## src/rtl/mem_arbiter_pkg.sv

```systemverilog
// mem_arbiter_pkg
// Shared definitions for the two-port RAM arbiter:
//   AW_DEFAULT / DW_DEFAULT : default RAM address and data widths
//   PORT_A / PORT_B         : port identifiers used by the arbiter and the
//                             in-flight tracking pipeline
//   trackEntry_t            : one stage of the in-flight tracking pipeline
package mem_arbiter_pkg;

  localparam int AW_DEFAULT = 8;
  localparam int DW_DEFAULT = 8;

  localparam logic PORT_A = 1'b0;
  localparam logic PORT_B = 1'b1;

  // One accepted transfer travelling towards the read-return cycle.
  typedef struct packed {
    logic valid;
    logic portId;
    logic isRead;
  } trackEntry_t;

endpackage

```

## src/rtl/rr_arb2.sv

```systemverilog
// rr_arb2
// Two-way round-robin arbiter with a one-bit priority pointer.
// Ports:
//   clk, reset          : clock, asynchronous active-high reset
//   i_req_a, i_req_b    : requests from port A / port B
//   o_gnt_a, o_gnt_b    : combinational grants (one-hot or zero)
module rr_arb2
  import mem_arbiter_pkg::*;
(
  input  logic clk,
  input  logic reset,
  input  logic i_req_a,
  input  logic i_req_b,
  output logic o_gnt_a,
  output logic o_gnt_b
);

  logic r_rr;

  // A lone requester wins immediately; on contention the pointer decides.
  // Grants are forced low while reset is asserted.
  always_comb begin
    o_gnt_a = 1'b0;
    o_gnt_b = 1'b0;
    if (!reset) begin
      if (i_req_a && (!i_req_b || r_rr == PORT_A)) begin
        o_gnt_a = 1'b1;
      end else if (i_req_b) begin
        o_gnt_b = 1'b1;
      end
    end
  end

  // Grants are only given to requesting ports, so a grant is an accepted
  // transfer; the pointer then favours the other port.
  always_ff @(posedge clk or posedge reset) begin
    if (reset) begin
      r_rr <= PORT_A;
    end else if (o_gnt_a) begin
      r_rr <= PORT_B;
    end else if (o_gnt_b) begin
      r_rr <= PORT_A;
    end
  end

endmodule

```

## src/rtl/mem_arbiter.sv

```systemverilog
// mem_arbiter
// Shares one synchronous single-port RAM between two requesters.
// Ports:
//   clk, reset                      : clock, asynchronous active-high reset
//   req_x, we_x, addr_x, wdata_x    : request, write enable, address, data
//   gnt_x                           : combinational accept
//   rvalid_x                        : one-cycle read-return pulse per port
//   rdata                           : shared read data (valid with rvalid_x)
//   mem_addr, mem_write, mem_wdata  : registered RAM command
//   mem_rdata                       : RAM read output, one cycle after read
module mem_arbiter
  import mem_arbiter_pkg::*;
#(
  parameter int AW = AW_DEFAULT,
  parameter int DW = DW_DEFAULT
) (
  input  logic          clk,
  input  logic          reset,
  input  logic          req_a,
  input  logic          req_b,
  input  logic          we_a,
  input  logic          we_b,
  input  logic [AW-1:0] addr_a,
  input  logic [AW-1:0] addr_b,
  input  logic [DW-1:0] wdata_a,
  input  logic [DW-1:0] wdata_b,
  output logic          gnt_a,
  output logic          gnt_b,
  output logic          rvalid_a,
  output logic          rvalid_b,
  output logic [DW-1:0] rdata,
  output logic [AW-1:0] mem_addr,
  output logic          mem_write,
  output logic [DW-1:0] mem_wdata,
  input  logic [DW-1:0] mem_rdata
);

  logic          w_xferA;
  logic          w_xferB;
  logic          w_xfer;
  logic          w_selWe;
  logic [AW-1:0] w_selAddr;
  logic [DW-1:0] w_selWdata;
  trackEntry_t   w_stageIn;

  logic [AW-1:0] r_memAddr;
  logic          r_memWrite;
  logic [DW-1:0] r_memWdata;
  trackEntry_t   r_stage1;
  trackEntry_t   r_stage2;

  rr_arb2 u_arb (
    .clk     (clk),
    .reset   (reset),
    .i_req_a (req_a),
    .i_req_b (req_b),
    .o_gnt_a (gnt_a),
    .o_gnt_b (gnt_b)
  );

  assign w_xferA = req_a & gnt_a;
  assign w_xferB = req_b & gnt_b;
  assign w_xfer  = w_xferA | w_xferB;

  // Steer the winning port's command onto the RAM side; A is the default
  // when nothing transfers, its value is ignored in that case.
  always_comb begin
    w_selWe    = we_a;
    w_selAddr  = addr_a;
    w_selWdata = wdata_a;
    if (w_xferB) begin
      w_selWe    = we_b;
      w_selAddr  = addr_b;
      w_selWdata = wdata_b;
    end
  end

  always_comb begin
    w_stageIn        = '0;
    w_stageIn.valid  = w_xfer;
    w_stageIn.portId = w_xferB ? PORT_B : PORT_A;
    w_stageIn.isRead = w_xfer & ~w_selWe;
  end

  // Address and data hold on idle cycles; only the write strobe drops.
  always_ff @(posedge clk or posedge reset) begin
    if (reset) begin
      r_memAddr  <= '0;
      r_memWrite <= 1'b0;
      r_memWdata <= '0;
    end else begin
      r_memWrite <= w_xfer & w_selWe;
      if (w_xfer) begin
        r_memAddr  <= w_selAddr;
        r_memWdata <= w_selWdata;
      end
    end
  end

  // Stage 1 lines up with the RAM command, stage 2 with the RAM read data,
  // so one transfer per cycle can be in flight without stalls.
  always_ff @(posedge clk or posedge reset) begin
    if (reset) begin
      r_stage1 <= '0;
      r_stage2 <= '0;
    end else begin
      r_stage1 <= w_stageIn;
      r_stage2 <= r_stage1;
    end
  end

  assign mem_addr  = r_memAddr;
  assign mem_write = r_memWrite;
  assign mem_wdata = r_memWdata;

  assign rvalid_a = r_stage2.valid & r_stage2.isRead & (r_stage2.portId == PORT_A);
  assign rvalid_b = r_stage2.valid & r_stage2.isRead & (r_stage2.portId == PORT_B);
  assign rdata    = mem_rdata;

endmodule

```

## config.mk

```make
export PLATFORM = asap7
export DESIGN_NAME = mem_arbiter
export DESIGN_NICKNAME = d
export VERILOG_FILES = /design/src/rtl/mem_arbiter_pkg.sv /design/src/rtl/rr_arb2.sv /design/src/rtl/mem_arbiter.sv
export SDC_FILE = /design/constraint.sdc
export NUM_CORES = 1
export LEC_CHECK = 0
export ABC_AREA = 1
export ABC_CLOCK_PERIOD_IN_PS = 595
export BUFFER_PORTS_ARGS = -buffer_cell BUFx3_ASAP7_75t_R
export CELL_PAD_IN_SITES_DETAIL_PLACEMENT = 0
export CELL_PAD_IN_SITES_GLOBAL_PLACEMENT = 2
export CORE_MARGIN = 2
export CORE_UTILIZATION = 30
export CORNER = BC
export DETAILED_ROUTE_END_ITERATION = 7
export PLACE_DENSITY = 0.78
export RECOVER_POWER = 50
export SLEW_MARGIN = 20
export SYNTH_ARGS = -nofsm -noshare
export SYNTH_HDL_FRONTEND = slang
export SYNTH_SLANG_ARGS = --single-unit
```

## constraint.sdc

```tcl
# times in ps, capacitances in fF
create_clock -name clk -period 595 [get_ports clk]
set_clock_uncertainty 5 [all_clocks]
set_input_delay 89.25 -clock clk [delete_from_list [all_inputs] [get_ports clk]]
set_output_delay 89.25 -clock clk [all_outputs]
set_load 2 [all_outputs]
```

==> out/qor.csv, run 1 <==
stage;metric;value;unit
outcome;status;complete, no violations;
die;die_h;13.0;µm
drt;first_iter_violations;12;
global_routing;grt_max_degree;29;
placed_design;placed_cell_area;31.1;µm²
sta;final.min_clock_period;346;ps
layout;final_cell_area;31.4;µm²
sta;slew_headroom;48.0;%
synthesis;syn_avg_cell_area;0.124;µm²
drt;wirelength;495;µm
cts;htree_num_levels;1;
cts;holdBufCountCts;0;
drt;drcViolationCount;0;
die;start_util;31.6;%
layout;n_antenna_cell;0;
min_path;hold_path_class;flop to flop;
cts;cts.sinks;24;
worst_setup_path;endpoint_kind;output port;
sta;drv_slew;0;
cts;cts_tree;done;
sta;setup_viol;0;
drt;wl_per_cell;1.50;µm
synthesis;synth_cells;197;
layout;fin_nets;315;
drt;num_vias;1598;
worst_setup_path;critPathLaunchType;primary input;
sta;rsz0062_at_grt;no;
cts;cts_setup_buffers;0;
drt;dr_wl_m3;195;µm
worst_setup_path;worst-setup-path-type;primary input to output port;
power;p_per_area;5000;nW/µm²
global_routing;track_usage;3.64;%
die;num_rows;32;
drt;drt-m2-wl;195;µm
synthesis;synth_cell_types;18;
synthesis;synth_top_area_share;37.1;%
synthesis;ys_seq_area_share;37.1;%
global_routing;grt_pass1_wl;786;µm
sta;fmax;2890;MHz
cts;numCtsBuffers;3;
sta;hold_violations;0;
cts;clockBufferDepth;2;
placed_design;port_buffers;58;
sta;fin_setup_tns;0;ps
die;die_x;13.0;µm
cts;root_buffer;BUFx2;
drt;antenna_left;0;
power;leakage;0.0148;µW
global_routing;gr-total-overflow;0;
cts;clk_pin_slew;28;ps
global_routing;first_global_vias;1584;
synthesis;yosysWarnings;1;
worst_setup_path;worstPathRequired;501;ps
layout;drive_gt1_share;28.8;%
drt;wl_m4;73;µm
synthesis;synth_area_leaders;DFFASRHQNx1 37%, OAI21x1 16%, INVx1 11%;
sta;period_share;58.2;%
cts;insertion_delay;36;ps
sta;hold_slack;26.1;ps
worst_setup_path;worstPathArrival;252;ps
sta;worst_slew_pin_slew;166;ps
sta;setup_ws;249;ps
layout;area_delta_synth_final;28.0;%
die;core_area;77.4;µm²
drt;firstDrtPassIters;2;
cts;post_cts_resized;0;
synthesis;ys_ff_latch;24;
die;io_pins;75;
synthesis;synth_top_cell_by_area;DFFASRHQNx1;
synthesis;syn_area;24.5;µm²
power;ir_drop;1.08;mV
drt;vias_per_cell;4.83;
die;die_area;170;µm²
placed_design;routabilityCongestion;0.514;
placed_design;dp_hpwl;410;µm
job;cap_viol_max_count;0;
placed_design;post-place-ws;245;ps
worst_setup_path;cp_max_fo;19;
## cell families after synthesis
family | count (synthesis) | share of synthesized area, %
compound gates | 38 | 17.8
buf+inv | 78 | 17.3
flops | 24 | 37.1
other cells | 1 | 0.178
simple gates | 56 | 27.6
## worst paths after layout
| check | start | endpoint | slack (ps) | cells past startpoint |
|---|---|---|---|---|
| max | req_b | gnt_b | 249 | 6 |
| min | r_stage1[1] | r_stage2[1] | 26 | 1 |
| max reg2reg | u_arb.r_rr | mem_wdata[6] | 323 | 7 |
| min reg2reg | r_stage1[1] | r_stage2[1] | 26 | 1 |
| max in group asynchronous | reset | r_stage1[1] | 467 | 2 |
| min in group asynchronous | reset | u_arb.r_rr | 88 | 2 |
## cell usage after synthesis
cell,number
INVx1,60
OAI21x1,33
DFFASRHQNx1,24
NAND2x1,23
NAND3x1,16
BUFx2,13
NAND2x2,11
AOI21x1,3
NOR2x1,3
AND3x1,2
AO21x1,2
BUFx12f,1
BUFx4f,1
BUFx6f,1
INVx2,1
INVx3,1
NOR2x2,1
TIEHIx1,1
## report_power, final
group	internal, µW	switching, µW	total (µW)
registers	58.7	2.62	61.3
clock network	6.95	17.5	24.5
logic	29.0	42.2	71.2
## per-stage QoR
stage | total power, µW | utilization (%) | cells
5_1_grt | 164 | 40.5 | 331
3_5_place_dp | 135 | 40.1 | 327
4_1_cts | 159 | 40.4 | 330
2_1_floorplan | 115 | - | 220
6_report | 157 | 40.5 | 331
3_3_place_gp | 135 | 40.1 | 327
## per-layer routing
metal	vias to the layer above	GRT usage [%]	share of wire, %
M6	0	0.110	0
M3	81	6.33	39
M2	794	7.72	39
M7	-	0	0
M5	6	1.24	6.1
M4	33	2.65	15
M1	684	-	-
## flip-flops by register name, summed over array words and instances, names as in the netlist
register / flops
mem_addr: 8
mem_wdata: 8
mem_write: 1
r_stage1: 3
r_stage2: 3
u_arb.r_rr: 1
## cell usage in the layout (no fill, tap or decap)
| cell | count |
|---|---|
| AND3x1 | 2 |
| AO21x1 | 2 |
| AOI21x1 | 3 |
| BUFx2 | 7 |
| BUFx3 | 55 |
| BUFx6f | 1 |
| DFFASRHQNx1 | 24 |
| INVx1 | 60 |
| INVx2 | 1 |
| INVx3 | 1 |
| NAND2x1 | 23 |
| NAND2x2 | 11 |
| NAND3x1 | 16 |
| NOR2x1 | 3 |
| NOR2x2 | 1 |
| OAI21x1 | 33 |
| TIEHIx1 | 24 |
## critical path: stages
cell,delay (ps)
BUFx3,12
INVx2,9
NOR2x2,36
INVx3,45
NOR2x1,26
BUFx3,20
## area by class of cell
cell class	count	area (µm²)
clock buffer	3	0.219
timing repair buffer	60	5.25
fill	450	46.1
tap	64	1.87
inverter	62	2.76
tie	24	1.05
sequential	24	9.10
multi-input combinational	94	11.1
(Power assumes the default switching activity.)
==> run 2, diff against run 1 <==
--- a/config.mk
+++ b/config.mk
@@ -6,7 +6,7 @@
 export NUM_CORES = 1
 export LEC_CHECK = 0
 export ABC_AREA = 1
-export ABC_CLOCK_PERIOD_IN_PS = 595
+export ABC_CLOCK_PERIOD_IN_PS = 330
 export BUFFER_PORTS_ARGS = -buffer_cell BUFx3_ASAP7_75t_R
 export CELL_PAD_IN_SITES_DETAIL_PLACEMENT = 0
 export CELL_PAD_IN_SITES_GLOBAL_PLACEMENT = 2
==> constraint.sdc (replaced) <==
# times in ps, capacitances in fF
create_clock -name clk -period 330 [get_ports clk]
set_clock_uncertainty 5 [all_clocks]
set_input_delay 49.5 -clock clk [delete_from_list [all_inputs] [get_ports clk]]
set_output_delay 49.5 -clock clk [all_outputs]
set_load 2 [all_outputs]
==> out/qor.csv, run 2 (synthesized netlist as in run 1, its figures left out) <==
stage;metric;value;unit;change
outcome;status;complete, no violations;;
power;leakage;0.0150;µW;+2.0%
die;num_rows;32;;unchanged
worst_setup_path;cp-startpoint;u_arb.r_rr;;
layout;fill_cells;451;;+0.22%
drt;first_iter_violations;11;;-1
power;p_per_area;9150;nW/µm²;+83%
min_path;hold_path_class;primary input to flop;;
cts;cts_tree;done;;
worst_setup_path;worstPathArrival;177;ps;-75 ps
global_routing;first_global_vias;1581;;-0.19%
sta;drv_slew;0;;unchanged
placed_design;dp_hpwl;415;µm;+1.3%
drt;firstDrtPassIters;2;;unchanged
cts;insertion_delay;37;ps;about the same
drt;num_vias;1630;;+2.0%
drt;dr_wl_m3;196;µm;+0.51%
layout;layout_common_cells;60 x INVx1, 60 x BUFx3, 33 x OAI21x1, 24 x DFFASRHQNx1, 24 x TIEHIx1;;
worst_setup_path;crit_end;gnt_b;;
drt;drcViolationCount;0;;unchanged
drt;vias_per_cell;4.85;;+0.48%
global_routing;grt_pass1_wl;804;µm;+2.3%
die;die_x;13.0;µm;unchanged
sta;fin_setup_tns;0;ps;unchanged
cts;root_buffer;BUFx2;;
cts;numCtsBuffers;3;;unchanged
worst_setup_path;r2r_setup_slack;114;ps;-210 ps
sta;fmax;4320;MHz;
cts;clockBufferDepth;2;;unchanged
layout;fin_nets;319;;+1.3%
global_routing;grt_max_degree;36;;+24%
worst_setup_path;cp_max_fo;8;;-11
die;die_h;13.0;µm;unchanged
drt;wirelength;495;µm;unchanged
cts;clk_pin_slew;32;ps;+5 ps
worst_setup_path;regToRegEndpoint;mem_addr[6];;
die;start_util;31.6;%;unchanged
cts;cts_setup_buffers;0;;unchanged
cts;cts.sinks;24;;unchanged
worst_setup_path;critPathLaunchType;flop;;
sta;worst_slew_pin_slew;141;ps;-24.9 ps
layout;multiInputGateArea;11.1;µm²;unchanged
placed_design;dp.cells;332;;+1.5%
sta;hold_violations;0;;unchanged
worst_setup_path;r2r.worst_path.cells;6;;-1
global_routing;gr-total-overflow;0;;unchanged
placed_design;port_buffers;58;;unchanged
worst_setup_path;worstPathRequired;276;ps;-225 ps
power;ir_drop;2.16;mV;+100%
layout;stdcell_count;336;;+1.5%
layout;area_delta_synth_final;29.5;%;
drt;drt-m2-wl;198;µm;+1.5%
cts;post_cts_resized;0;;unchanged
sta;slew_headroom;55.8;%;+7.8 points
job;cap_viol_max_count;0;;unchanged
drt;wl_per_cell;1.47;µm;-1.5%
sta;setup_viol;0;;unchanged
worst_setup_path;endpoint_kind;output port;;
sta;period_share;70.1;%;
worst_setup_path;timing.rr.start;u_arb.r_rr;;
layout;n_antenna_cell;0;;unchanged
sta;rsz0062_at_grt;no;;
drt;wl_m4;70;µm;-4.1%
die;io_pins;75;;unchanged
cts;htree_num_levels;1;;unchanged
sta;final.min_clock_period;231;ps;
layout;drive_gt1_share;30.1;%;+1.3 points
placed_design;routabilityCongestion;0.506;;-1.6%
global_routing;track_usage;3.70;%;+0.066 points
cts;holdBufCountCts;0;;unchanged
die;die_area;170;µm²;unchanged
worst_setup_path;worst-setup-path-type;flop to output port;;
die;core_area;77.4;µm²;unchanged
drt;antenna_left;0;;unchanged
layout;seq_area;9.10;µm²;unchanged
==> run 2: worst min-delay path by stage <==
stage,cells after the start,to,slack [ps],startpoint
after floorplan,1,r_stage2[0],26,r_stage1[0]
after global placement,1,r_stage2[2],26,r_stage1[2]
after detailed placement,1,r_stage2[2],26,r_stage1[2]
after CTS,3,mem_write,19,we_b
after global routing,3,mem_write,17,we_b
final,3,mem_write,19,we_b
==> run 2: per-layer routing <==
metal  part of all wire, %  up-vias  GRT usage, %
M2                      40      811          8.34
M1                       -      693             -
M3                      40       85          6.18
M7                       0        -             0
M4                      14       35          2.53
M5                     5.9        6          1.21
M6                       0        0         0.110
==> run 2: metrics by stage <==
step	instance area (µm²)	utilization [%]	power, µW	hold WS [ps]	setup slack, ps
2_1_floorplan	25.5	-	208	25.8	106
3_3_place_gp	31.5	40.7	246	26.1	105
3_5_place_dp	31.5	40.7	246	26.1	103
4_1_cts	31.8	41.1	295	18.6	95.0
5_1_grt	31.7	41.0	304	17.3	89.1
6_report	31.7	41.0	290	19.4	98.7
==> run 2: power breakdown <==
part | switching (µW) | internal, µW
Sequential | 4.65 | 106
Clock | 35.6 | 14.3
Combinational | 76.4 | 53.6
==> run 2: cell type report <==
type                       instances  share of cell area, %
tap                               64                   5.88
clock buffer                       3                  0.689
sequential                        24                   28.7
multi-input combinational         94                   35.1
inverter                          62                   8.68
clock inverter                     1                  0.230
timing repair buffer              64                   17.5
tie                               24                   3.31
==> run 2: worst max-delay path, cell delays in order (launching register included) <==
cell	delay [ps]
DFFASRHQNx1	50
INVx1	12
AOI21x1	32
NOR2x1	23
BUFx3	20
